[src/rtl/uart_rx_cfg.sv]
// uart_rx_cfg: configurable UART receiver with a one-frame valid/ready slot.
// Ports: clk, resetn (async low), rx in; data/valid/frame_err/parity_err/overrun out, ready in.
module uart_rx_cfg #(
  parameter int CLOCK      = 100000000,
  parameter int BAUD       = 9600,
  parameter int OVERSAMPLE = 16,
  parameter int DATA_BITS  = 8,
  parameter int PARITY     = 0,
  parameter int STOP_BITS  = 1
) (
  input  logic                 clk,
  input  logic                 resetn,
  input  logic                 rx,
  output logic [DATA_BITS-1:0] data,
  output logic                 valid,
  input  logic                 ready,
  output logic                 frame_err,
  output logic                 parity_err,
  output logic                 overrun
);

  localparam int DIV_R = CLOCK / (BAUD * OVERSAMPLE);
  localparam int DIV   = (DIV_R < 1) ? 1 : DIV_R;
  localparam int PW    = $clog2(DIV + 1);
  localparam int TW    = $clog2(OVERSAMPLE);
  localparam int BW    = $clog2(DATA_BITS + 1);

  localparam logic [PW-1:0] PMAX = PW'(DIV - 1);
  localparam logic [TW-1:0] HALF = TW'(OVERSAMPLE / 2 - 1);
  localparam logic [TW-1:0] TMAX = TW'(OVERSAMPLE - 1);
  localparam logic [BW-1:0] BMAX = BW'(DATA_BITS - 1);
  localparam logic          SMAX = 1'(STOP_BITS - 1);
  localparam logic          ODD  = (PARITY == 1);

  typedef enum logic [2:0] {
    ST_IDLE,
    ST_START,
    ST_DATA,
    ST_PAR,
    ST_STOP
  } state_t;

  state_t state;

  logic                 s1, s2, s3;
  logic                 fall;
  logic [PW-1:0]        pcnt;
  logic                 tick;
  logic [TW-1:0]        tcnt;
  logic [BW-1:0]        bcnt;
  logic                 scnt;
  logic [DATA_BITS-1:0] shreg;
  logic                 ferr_r;
  logic                 perr_r;
  logic                 done;

  // s3 is the previous synchronised value for edge detection
  always_ff @(posedge clk or negedge resetn) begin
    if (!resetn) begin
      s1 <= 1'b1;
      s2 <= 1'b1;
      s3 <= 1'b1;
    end else begin
      s1 <= rx;
      s2 <= s1;
      s3 <= s2;
    end
  end

  assign fall = s3 & ~s2;

  // prescaler held at 0 in IDLE so every frame starts phase-aligned
  assign tick = (state != ST_IDLE) && (pcnt == PMAX);

  always_ff @(posedge clk or negedge resetn) begin
    if (!resetn) begin
      pcnt <= '0;
    end else if (state == ST_IDLE || tick) begin
      pcnt <= '0;
    end else begin
      pcnt <= pcnt + PW'(1);
    end
  end

  always_ff @(posedge clk or negedge resetn) begin
    if (!resetn) begin
      state  <= ST_IDLE;
      tcnt   <= '0;
      bcnt   <= '0;
      scnt   <= 1'b0;
      shreg  <= '0;
      ferr_r <= 1'b0;
      perr_r <= 1'b0;
      done   <= 1'b0;
    end else begin
      done <= 1'b0;
      unique case (state)
        ST_IDLE: begin
          if (fall) begin
            state <= ST_START;
            tcnt  <= '0;
          end
        end
        ST_START: begin
          if (tick) begin
            if (tcnt == HALF) begin
              tcnt <= '0;
              if (s2) begin
                state <= ST_IDLE;
              end else begin
                state  <= ST_DATA;
                bcnt   <= '0;
                ferr_r <= 1'b0;
                perr_r <= 1'b0;
              end
            end else begin
              tcnt <= tcnt + TW'(1);
            end
          end
        end
        ST_DATA: begin
          if (tick) begin
            if (tcnt == TMAX) begin
              tcnt  <= '0;
              shreg <= {s2, shreg[DATA_BITS-1:1]};
              if (bcnt == BMAX) begin
                state <= (PARITY != 0) ? ST_PAR : ST_STOP;
                scnt  <= 1'b0;
              end else begin
                bcnt <= bcnt + BW'(1);
              end
            end else begin
              tcnt <= tcnt + TW'(1);
            end
          end
        end
        ST_PAR: begin
          if (tick) begin
            if (tcnt == TMAX) begin
              tcnt   <= '0;
              perr_r <= ((^shreg) ^ s2) != ODD;
              state  <= ST_STOP;
              scnt   <= 1'b0;
            end else begin
              tcnt <= tcnt + TW'(1);
            end
          end
        end
        ST_STOP: begin
          if (tick) begin
            if (tcnt == TMAX) begin
              tcnt   <= '0;
              ferr_r <= ferr_r | ~s2;
              if (scnt == SMAX) begin
                state <= ST_IDLE;
                done  <= 1'b1;
              end else begin
                scnt <= 1'b1;
              end
            end else begin
              tcnt <= tcnt + TW'(1);
            end
          end
        end
        default: state <= ST_IDLE;
      endcase
    end
  end

  // single-entry output slot; a frame arriving while it is full is dropped
  always_ff @(posedge clk or negedge resetn) begin
    if (!resetn) begin
      data       <= '0;
      valid      <= 1'b0;
      frame_err  <= 1'b0;
      parity_err <= 1'b0;
      overrun    <= 1'b0;
    end else begin
      overrun <= 1'b0;
      if (done) begin
        if (!valid || ready) begin
          data       <= shreg;
          frame_err  <= ferr_r;
          parity_err <= perr_r;
          valid      <= 1'b1;
        end else begin
          overrun <= 1'b1;
        end
      end else if (valid && ready) begin
        valid <= 1'b0;
      end
    end
  end

endmodule

[config.mk]
export PLATFORM = asap7
export DESIGN_NAME = uart_rx_cfg
export DESIGN_NICKNAME = d
export VERILOG_FILES = /design/src/rtl/uart_rx_cfg.sv
export SDC_FILE = /design/constraint.sdc
export NUM_CORES = 1
export LEC_CHECK = 0
export ABC_AREA = 1
export BUFFER_PORTS_ARGS = -buffer_cell BUFx2_ASAP7_75t_R
export CORE_MARGIN = 1
export CORE_UTILIZATION = 30
export CORNER = WC
export CTS_BUF_LIST = BUFx16f_ASAP7_75t_R
export CTS_CLUSTER_SIZE = 24
export DETAILED_ROUTE_END_ITERATION = 10
export HOLD_SLACK_MARGIN = 5.0
export PLACE_DENSITY = 0.48
export SLEW_MARGIN = 20
export SYNTH_ARGS = -nofsm -noshare
export SYNTH_HDL_FRONTEND = slang
export SYNTH_SLANG_ARGS = --single-unit
[constraint.sdc]
# times in ps, capacitances in fF
create_clock -name clk -period 470 [get_ports clk]
set_clock_uncertainty 20 [all_clocks]
set_input_delay 70.5 -clock clk [delete_from_list [all_inputs] [get_ports clk]]
set_output_delay 70.5 -clock clk [all_outputs]
set_load 1 [all_outputs]
==> summary.txt, run 1 <==
Hold Slack: 21.61 ps
CP startpoint: state[1]
Final #Nets: 384
Pre-CTS setup slack: 6.349 ps
Post-DRT Antenna Nets: 0
Die area: 187.6 um2
Leak: 498.2 nW
Final Hold Violating Endpoints: 0
Hold Crit Start: rx
RSZ-0062 raised after global routing: false
CTS tree: built
Iter 0 DRT Violations: 54
WL final: 668 um
Critical path class: flop to flop
R2R Path Start: state[1]
Mapped Area: 41.06 um2
Synthesized area per cell: 0.1387 um2
Per-cell routed wire length: 1.430 um
Clock Root Buffer: BUFx16f
#FFs+latches synth: 47
Synthesis-to-layout area growth: 20.42%
Post-DP HPWL: 509.8 um
First-pass DRT Iterations: 2
Outcome: complete, no violations
Area of the multi-input gates: 19.67 um2
Sink Count: 47
# setup viols final: 0
Via count: 2529
Crit path launch type: flop
Worst-margin pin slew: 205.1 ps
Setup tns final: 0 ps
WL M4: 22 um
Worst EP required: 477 ps
Max Freq: 2.237 GHz
# port buffers: 15
Largest area contributor in the netlist: DFFASRHQNx1
Pin count of the biggest net entering global routing: 28
Type of the most critical hold path: input pin to flop
Core area: 135.4 um2
Vias/cell: 5.415
DIE WIDTH: 13.70 um
M3 Routed Length: 318 um
VDD IR max: 2.246 mV
Clk slew on worst S/H paths: 17 ps
First-pass GRT wire length: 1.142 mm
Top-area cell type share of the netlist area: 43.39%
Final Max Slew Viols: 0
M2 wire length: 311 um
Worst-Skew Late Latency: 57 ps
Htree depth: 2
Placer Congestion: 0.5593
Clock tree buffer depth: 2
Die span in y: 13.70 um
Most common cell after layout, fill and taps aside: INVx1
Overflow after GRT: 0
Final Power: 0.3408 mW
GRT Total Usage: 4.677%
Seq. cell area: 17.82 um2
I/O Pins: 16
Crit-path max FO: 5
Vias in the first global route: 2431
Fraction of the yosys area taken by sequential cells: 43.39%
Fill count: 707
Most frequent cells in the layout: INVx1 (49), DFFASRHQNx1 (47), TIEHIx1 (47)
Synth Instances: 296
Clock period minus worst slack: 446.9 ps
Setup ws final: 23.07 ps
Crit. End Element: flop
Max_cap viols: 0
Fin crit share: 95.09%
Power per cell area: 6893 nW/um2
Critical path arrival: 454 ps
Syn. warnings: 1
Post-synth cell types: 28
Initial Util: 30.32%
Row cnt: 43
DRC Markers: 0
Max_slew headroom: 35.91%
TritonCTS Buffers: 5
Main area contributors after synthesis: DFFASRHQNx1 (43%), NAND2x1 (8.3%), OAI21x1 (8.0%), NOR2x1 (7.5%), INVx1 (5.3%)
Share of cells above drive strength 1: 20.47%
Final antenna diode count: 0
-- area by class of cell --
| class | instances | share of cell area, % |
|---|---|---|
| flip-flops and latches | 47 | 36.04 |
| tie cells | 47 | 4.158 |
| clock inverters | 3 | 0.5013 |
| well taps | 86 | 5.072 |
| multi-input cells | 187 | 39.78 |
| inverters | 55 | 5.220 |
| repair buffers | 37 | 5.986 |
| clock buffers | 5 | 3.244 |
-- final timing paths --
check,to,slack (ps),cells after the start
setup / recovery,state[1],23,8
hold / removal,s1,22,2
setup reg to reg,state[1],23,8
hold reg to reg,s2,48,1
max in group asynchronous,valid,261,2
min in group asynchronous,tcnt[2],31,1
-- report_power, final --
| group | internal, mW | switching (mW) |
|---|---|---|
| clock network | 0.0598 | 0.0376 |
| logic | 0.0581 | 0.103 |
| registers | 0.0758 | 0.00581 |
-- layer usage --
metal | vias to the layer above | global-route usage (%) | part of all wire (%)
M1 | 1039 | - | -
M2 | 1428 | 11.16 | 47
M3 | 46 | 8.646 | 48
M4 | 16 | 1.436 | 3.3
M5 | 0 | 1.738 | 2.4
M6 | 0 | 0 | 0
M7 | - | 0 | 0
-- stage by stage --
| step | util, % | cell area (um2) | std cells |
|---|---|---|---|
| floorplan | - | 43.07 | 342 |
| global placement | 34.73 | 47.04 | 454 |
| detailed placement | 34.73 | 47.04 | 454 |
| CTS | 36.15 | 48.96 | 463 |
| global route | 36.51 | 49.44 | 467 |
| finish | 36.51 | 49.44 | 467 |
-- cells by family after synthesis --
kind of cell | after synthesis | synth area share [%]
and+or+nand+nor | 115 | 27.95
AOI/OAI and AO/OA | 61 | 15.66
buffers and inverters | 61 | 8.594
xor gates and xnor gates | 11 | 4.297
other | 1 | 0.1065
DFF | 47 | 43.39
-- registers in the layout, summed over array words and instances, names as in the netlist, 3 cells and up --
signal,flops
pcnt,10
data,8
shreg,8
state,3
bcnt,4
tcnt,4
-- synthesized netlist by cell type --
master        n
NAND2x1      39
AOI22x1       1
BUFx6f        2
AND4x1        2
INVx1        50
TIEHIx1       1
AND2x2        7
INVx2         1
XNOR2x2       1
INVx4         2
OAI21x1      28
INVx3         2
DFFASRHQNx1  47
BUFx2         2
NOR2x2        2
AND3x1       12
OR3x1         1
OR4x1         1
AOI21x1       6
NAND3x1      11
AO21x1       23
NOR2x1       35
BUFx12f       2
OA21x2        3
XOR2x2       10
NAND3x2       1
NAND2x2       3
NOR3x1        1
-- worst max-delay path, stage by stage, from the launching register on --
cell and delay, ps:
DFFASRHQNx1 91, BUFx6f 38, BUFx2 38, AND3x1 48
OA21x2 43, AOI21x1 42, BUFx2 53, NAND3x1 20
NAND2x1 20
-- timing repair --
item,4_1_cts,5_1_grt
hold buffers,1,0
setup endpoints to repair,0,11
resized for setup,0,2
setup buffers,0,4
hold endpoints to repair,1,0
Note: power is estimated with default switching activity, not from simulation.
==> run 2, diff against run 1 <==
--- a/config.mk
+++ b/config.mk
@@ -6,15 +6,16 @@
 export NUM_CORES = 1
 export LEC_CHECK = 0
 export ABC_AREA = 1
-export BUFFER_PORTS_ARGS = -buffer_cell BUFx2_ASAP7_75t_R
 export CORE_MARGIN = 1
 export CORE_UTILIZATION = 30
 export CORNER = WC
 export CTS_BUF_LIST = BUFx16f_ASAP7_75t_R
 export CTS_CLUSTER_SIZE = 24
 export DETAILED_ROUTE_END_ITERATION = 10
+export DONT_BUFFER_PORTS = 1
 export HOLD_SLACK_MARGIN = 5.0
-export PLACE_DENSITY = 0.48
+export PLACE_DENSITY = 0.47
+export SETUP_SLACK_MARGIN = 30.0
 export SLEW_MARGIN = 20
 export SYNTH_ARGS = -nofsm -noshare
 export SYNTH_HDL_FRONTEND = slang
==> run 2 against run 1 <==
Against the previous run:
- via count is 1.7% higher
- combinational power up 6%
- non-clock buffer count is 1 lower
- flip-flop and latch count unchanged
- register-to-register slack better by 22 ps
- routed wire length increased by 3.9%
- clock power shrank 2%
- maximum frequency increased by 5.2%
- critical path depth is the same
- final cell count shrank 0.21%
- sequential power about the same
- critical path type unchanged
==> summary.txt, run 2 (synthesis gave the netlist of run 1 again) <==
Crit-path max FO: 16 (+11)
Placed Cells: 437 (-3.7%)
Iter 0 DRT Violations: 45 (-17%)
Final Hold Violating Endpoints: 0 (unchanged)
Outcome: complete, no violations
Max_cap viols: 0 (unchanged)
Non-filler cells, final: 466 (-0.21%)
Power per cell area: 7049 nW/um2 (+2.3%)
Die span in y: 13.70 um (unchanged)
Worst-margin pin slew: 136.7 ps (-68.39 ps)
Max_slew headroom: 57.28% (+21 points)
Clock period minus worst slack: 424.7 ps (-22.27 ps)
# port buffers: 0 (-15)
Crit path cell chain: BUFx6f, INVx4, AND3x2, INVx3, OR4x1, BUFx4f, NAND2x1, OAI21x1
Worst reg2reg setup slack: 45 ps (+22 ps)
CTS tree: built
Largest register FFs: 10 (unchanged)
Finished Core Util: 36.61% (+0.097 points)
Crit. End Element: flop
Top sig layer: M5
M2 wire length: 301 um (-3.2%)
Per-cell routed wire length: 1.489 um (+4.1%)
Top reg by flops: pcnt
Initial Util: 30.32% (unchanged)
TritonCTS Buffers: 5 (unchanged)
Crit Reg-Reg Endpoint: shreg[7]
I/O Pins: 16 (unchanged)
Flop pwr share: 23.3% (-0.7 points)
Crit path launch type: flop
Most common cell after layout, fill and taps aside: INVx1
Leading registers by flop count: pcnt x10, data x8, shreg x8
Final antenna diode count: 0 (unchanged)
Share of cells above drive strength 1: 21.05% (+0.58 points)
DIE WIDTH: 13.70 um (unchanged)
Fin crit share: 90.35% (-4.7 points)
Synthesis-to-layout area growth: 20.74%
DRC Markers: 0 (unchanged)
Sink Count: 47 (unchanged)
Die area: 187.6 um2 (unchanged)
Post-DP HPWL: 513.1 um (+0.65%)
Row cnt: 43 (unchanged)
Htree depth: 2 (unchanged)
Most frequent cells in the layout: INVx1 (49), DFFASRHQNx1 (47), TIEHIx1 (47)
WL M4: 35 um (+59%)
Worst-Skew Late Latency: 58 ps (about the same)
Slowest CP cell: DFFASRHQNx1
Crit-path max cell delay: 90 ps (about the same)
Clock Root Buffer: BUFx16f
Critical path class: flop to flop
M3 Routed Length: 334 um (+5.0%)
Post-DRT Antenna Nets: 0 (unchanged)
Overflow after GRT: 0 (unchanged)
Final #Nets: 383 (-0.26%)
Vias/cell: 5.517 (+1.9%)
Sw power: 0.1491 mW (+1.7%)
Clock Power Share: 27.4% (-1.2 points)
Type of the most critical hold path: input pin to async pin
Internal: 0.1998 mW (+3.1%)
Worst EP required: 496 ps (+19 ps)
Critical path arrival: 451 ps (-3 ps)
R2R Path Start: state[1]
GRT Total Usage: 4.714% (+0.037 points)
Clock tree buffer depth: 2 (unchanged)
Clk slew on worst S/H paths: 16 ps (about the same)
# setup viols final: 0 (unchanged)
First-pass GRT wire length: 1.136 mm (-0.53%)
Power share of the combinational group: 49.2% (+1.8 points)
Placer Congestion: 0.5403 (-3.4%)
WL final: 694 um (+3.9%)
Fill count: 670 (-5.2%)
Final Max Slew Viols: 0 (unchanged)
VDD IR max: 1.883 mV (-16%)
Max Freq: 2.355 GHz (+5.2%)
Core area: 135.4 um2 (unchanged)
Vias in the first global route: 2413 (-0.74%)
Pin count of the biggest net entering global routing: 48 (+71%)
RSZ-0062 raised after global routing: true
Via count: 2571 (+1.7%)
Setup tns final: 0 ps (unchanged)
Leak: 499.4 nW (+0.24%)
Final Power: 0.3494 mW (+2.5%)
Worst r2r path cells: 8 (unchanged)
First-pass DRT Iterations: 4 (+2)
Sw frac: 42.67% (-0.33 points)
run 2: changes by cell type in the layout (fill, tap and decap cells not counted), sizes merged:
cell,change
BUF,-1
run 2: layout make-up:
type / instances / area (um2) / area share, %
multi-input cells: 187 / 19.80 / 39.94
flip-flops and latches: 47 / 17.82 / 35.94
repair buffers: 36 / 2.974 / 6.000
inverters: 55 / 2.610 / 5.265
well taps: 86 / 2.508 / 5.059
tie cells: 47 / 2.056 / 4.147
clock buffers: 5 / 1.604 / 3.235
clock inverters: 3 / 0.2041 / 0.4118
run 2: stage by stage:
stage / hold slack, ps / setup WS (ps) / cell area, um2
finish: 5.524 / 45.33 / 49.57
global route: 6.435 / 22.66 / 49.57
CTS: 6.554 / 34.97 / 48.60
detailed placement: 21.80 / 15.12 / 45.81
global placement: 22.60 / 15.58 / 45.81
floorplan: 7.658 / 12.76 / 43.05
run 2: power by group through the flow:
stage / Clock, mW / Combinational [mW] / Sequential [mW]
6_report: 0.0959 / 0.172 / 0.0816
5_1_grt: 0.101 / 0.181 / 0.0822
4_1_cts: 0.0980 / 0.165 / 0.0821
3_5_place_dp: 0 / 0.149 / 0.0865
3_3_place_gp: 0 / 0.150 / 0.0864
2_1_floorplan: 0 / 0.129 / 0.0861
run 2: worst max path at each step:
stage          startpoint  endpoint  slack (ps)
6_report         state[1]  shreg[7]          45
5_1_grt           tcnt[0]   bcnt[3]          23
4_1_cts           pcnt[5]   bcnt[3]          35
3_5_place_dp     state[2]   tcnt[0]          15
3_3_place_gp     state[2]  state[2]          16
2_1_floorplan    state[2]   tcnt[0]          13
run 2: worst max-delay path, delay by kind of cell, from the launching register on:
family	cells	cell delay (ps)
simple gates	3	149
flops	1	90
buf+inv	4	130
compound gates	1	19
run 2: timing repair:
item	4_1_cts	5_1_grt
endpoints found under the hold margin	49	0
setup buffers	6	11
hold buffers	4	0
pin swaps	2	5
endpoints found under the setup margin	20	21
run 2: per-layer routing:
| metal | GRT usage (%) | vias up |
|---|---|---|
| M3 | 9.047 | 75 |
| M1 | - | 1037 |
| M7 | 0 | - |
| M5 | 1.868 | 0 |
| M2 | 10.55 | 1431 |
| M4 | 1.665 | 28 |
| M6 | 0 | 0 |
==> run 3, diff against run 2 <==
--- a/config.mk
+++ b/config.mk
@@ -5,16 +5,15 @@
 export SDC_FILE = /design/constraint.sdc
 export NUM_CORES = 1
 export LEC_CHECK = 0
-export ABC_AREA = 1
 export CORE_MARGIN = 1
-export CORE_UTILIZATION = 30
+export CORE_UTILIZATION = 38
 export CORNER = WC
 export CTS_BUF_LIST = BUFx16f_ASAP7_75t_R
 export CTS_CLUSTER_SIZE = 24
 export DETAILED_ROUTE_END_ITERATION = 10
 export DONT_BUFFER_PORTS = 1
 export HOLD_SLACK_MARGIN = 5.0
-export PLACE_DENSITY = 0.47
+export PLACE_DENSITY = 0.56
 export SETUP_SLACK_MARGIN = 30.0
 export SLEW_MARGIN = 20
 export SYNTH_ARGS = -nofsm -noshare
==> run 3 against run 2 <==
Against the previous run:
- count of clock-buffer cells in the layout unchanged
- global-route usage is 0.64 points higher
- critical path type unchanged
- maximum frequency fell by 4.5%
- first-iteration DRC count shrank 24%
- clock power is 3.4% higher
- hold slack worse by 1.9 ps
- synthesized cell count is 17% lower
- total power down 8.5%
- register-to-register slack got worse by 20 ps
- die area is 26% lower
==> summary.txt, run 3 <==
Final Power: 0.3196 mW (-8.5%)
Initial Util: 39.60% (+9.3 points)
Clock period minus worst slack: 444.7 ps (+20.06 ps)
Share of cells above drive strength 1: 30.84% (+9.8 points)
Pin count of the biggest net entering global routing: 48 (unchanged)
Via count: 2348 (-8.7%)
Leading registers by flop count: pcnt x10, data x8, shreg x8
Cell area after placement: 41.17 um2 (-10%)
Synth Instances: 245 (-17%)
Die span in y: 11.78 um (-14%)
Top cell by count, worst path: OR3x1
Vias/cell: 6.005 (+8.8%)
Sink Count: 47 (unchanged)
First-pass DRT Iterations: 3 (-1)
First-pass GRT wire length: 971 um (-15%)
TritonCTS Buffers: 5 (unchanged)
Largest area contributor in the netlist: DFFASRHQNx1
Placer Congestion: 0.5426 (+0.43%)
M3 Routed Length: 287 um (-14%)
Final Max Slew Viols: 0 (unchanged)
Top FF cell, synth: DFFASRHQNx1
# port buffers: 0 (unchanged)
Power share of the combinational group: 40.9% (-8.3 points)
# setup viols final: 0 (unchanged)
Post-DRT Antenna Nets: 0 (unchanged)
Top reg by flops: pcnt
WL final: 579 um (-17%)
Crit path launch type: flop
Core area: 91.85 um2 (-32%)
Synthesized area per cell: 0.1485 um2 (+7.0%)
Final instance area: 44.63 um2 (-10%)
I/O Pins: 16 (unchanged)
Per-cell routed wire length: 1.481 um (-0.57%)
Most common cell in the netlist: DFFASRHQNx1
Worst-Skew Late Latency: 57 ps (about the same)
Clock Root Buffer: BUFx16f
Row cnt: 35 (-19%)
Type of the most critical hold path: input pin to async pin
Crit path cell chain: OR4x2, OR3x1, OR2x2, OR3x1, XOR2x2, AND2x4
Final antenna diode count: 0 (unchanged)
Mapped Area: 36.38 um2 (-11%)
Final Hold Violating Endpoints: 0 (unchanged)
Critical path arrival: 453 ps (+2 ps)
R2R Path Start: pcnt[1]
Worst reg2reg setup slack: 25 ps (-20 ps)
Levels on crit path: 6 (-2)
Max_cap viols: 0 (unchanged)
GRT Total Usage: 5.354% (+0.64 points)
Syn. warnings: 1 (unchanged)
Buffer and inverter count on the worst path: 0 (-4)
Worst Setup EP: pcnt[9]
Worst r2r path cells: 6 (-2)
Clock tree buffer depth: 2 (unchanged)
DIE WIDTH: 11.78 um (-14%)
Leak: 452.3 nW (-9.4%)
#FFs+latches synth: 47 (unchanged)
Flop pwr share: 28.1% (+4.8 points)
Htree depth: 2 (unchanged)
Crit. End Element: flop
Main area contributors after synthesis: DFFASRHQNx1 (49%), NAND2x1 (5.1%), AND3x1 (4.8%), AND2x2 (4.6%), OA21x2 (3.9%)
Vias in the first global route: 2110 (-13%)
Sw power: 0.1167 mW (-22%)
Fin crit share: 94.62% (+4.3 points)
Fill count: 487 (-27%)
Clock Power Share: 31.0% (+3.6 points)
CP startpoint: pcnt[1]
Worst-margin pin slew: 235.7 ps (+98.96 ps)
Power per cell area: 7161 nW/um2 (+1.6%)
Crit-path max cell delay: 101 ps (+11 ps)
Outcome: complete, no violations
Hold Slack: 3.650 ps (-1.874 ps)
Post-DP HPWL: 405.9 um (-21%)
CTS tree: built
Async SR Flop Fraction: 100.0% (unchanged)
Fraction of the yosys area taken by sequential cells: 48.98% (+5.6 points)
Largest register FFs: 10 (unchanged)
RSZ-0062 raised after global routing: true
Max Freq: 2.249 GHz (-4.5%)
Most frequent cells in the layout: DFFASRHQNx1 (47), TIEHIx1 (47), INVx1 (29)
VDD IR max: 2.267 mV (+20%)
Crit Reg-Reg Endpoint: pcnt[9]
Post-synth cell types: 34 (+21%)
Synthesis-to-layout area growth: 22.69%
Sw frac: 36.52% (-6.1 points)
Clk slew on worst S/H paths: 18 ps (about the same)
Critical path class: flop to flop
Max_slew headroom: 26.35% (-31 points)
Die area: 138.9 um2 (-26%)
Top cells by count, synth: DFFASRHQNx1 (47), INVx1 (31), NAND2x1 (21), AND3x1 (20), AND2x2 (19)
WL M4: 41 um (+17%)
DRC Markers: 0 (unchanged)
Worst EP required: 478 ps (-18 ps)
Final #Nets: 324 (-15%)
Crit-path max FO: 3 (-13)
Overflow after GRT: 0 (unchanged)
Iter 0 DRT Violations: 34 (-24%)
Internal: 0.2024 mW (+1.3%)
Delay-heaviest family, CP: simple AND/OR/NAND/NOR gates
M2 wire length: 240 um (-20%)
Slowest CP cell: DFFASRHQNx1
Top-area cell type share of the netlist area: 48.98% (+5.6 points)
[run 3: cells by family (layout without fill, tap and decap cells)]
logic type	count (synthesis)	count (layout)	synth area share [%]
AO/OA/AOI/OAI	53	53	16.35
XOR/XNOR	11	11	4.850
buffers and inverters	39	69	5.892
flip-flops	47	47	48.98
other	1	47	0.1202
AND/OR/NAND/NOR	94	94	23.81
[run 3: power groups by stage]
stage	clock [mW]	sequential, mW	combinational (mW)
floorplan	0	0.0912	0.104
global placement	0	0.0923	0.119
detailed placement	0	0.0923	0.119
CTS	0.101	0.0911	0.123
global route	0.103	0.0908	0.138
finish	0.0992	0.0898	0.131
[run 3: worst min-delay path by stage]
stage                start       to  slack, ps  cells after the start
CTS                 resetn  pcnt[6]          6                      1
floorplan           resetn       s1          8                      0
global route        resetn  pcnt[9]          8                      1
detailed placement  resetn       s1         16                      0
finish              resetn  pcnt[5]          4                      1
global placement    resetn       s1         17                      0
[run 3: routing by layer]
layer / global-route usage [%] / share of wire, %
M2: 12.43 / 41
M3: 10.75 / 50
M4: 1.599 / 7.1
M5: 1.414 / 1.7
M6: 0 / 0
M7: 0 / 0
[run 3: per-stage QoR]
step | instances | setup TNS, ps | setup WS (ps) | utilization, %
6_report | 391 | 0 | 25.27 | 48.59
5_1_grt | 391 | 0 | 15.61 | 48.59
4_1_cts | 386 | 0 | 19.46 | 47.79
3_5_place_dp | 372 | 0 | 14.58 | 44.83
3_3_place_gp | 372 | 0 | 15.93 | 44.83
2_1_floorplan | 291 | -13.65 | -13.65 | -
[run 3: layout make-up]
class | count | area (um2) | area share, %
sequential | 47 | 17.82 | 39.92
multi-input combinational | 158 | 16.84 | 37.73
timing repair buffer | 30 | 2.406 | 5.390
tie | 47 | 2.056 | 4.606
tap | 70 | 2.041 | 4.574
clock buffer | 5 | 1.604 | 3.594
inverter | 31 | 1.385 | 3.104
clock inverter | 3 | 0.4811 | 1.078
[run 3: repair_timing]
item | in CTS | in global routing
setup buffers | 2 | 5
hold buffers | 4 | 0
endpoints found under the hold margin | 50 | 0
pin swaps | 0 | 3
endpoints found under the setup margin | 12 | 13
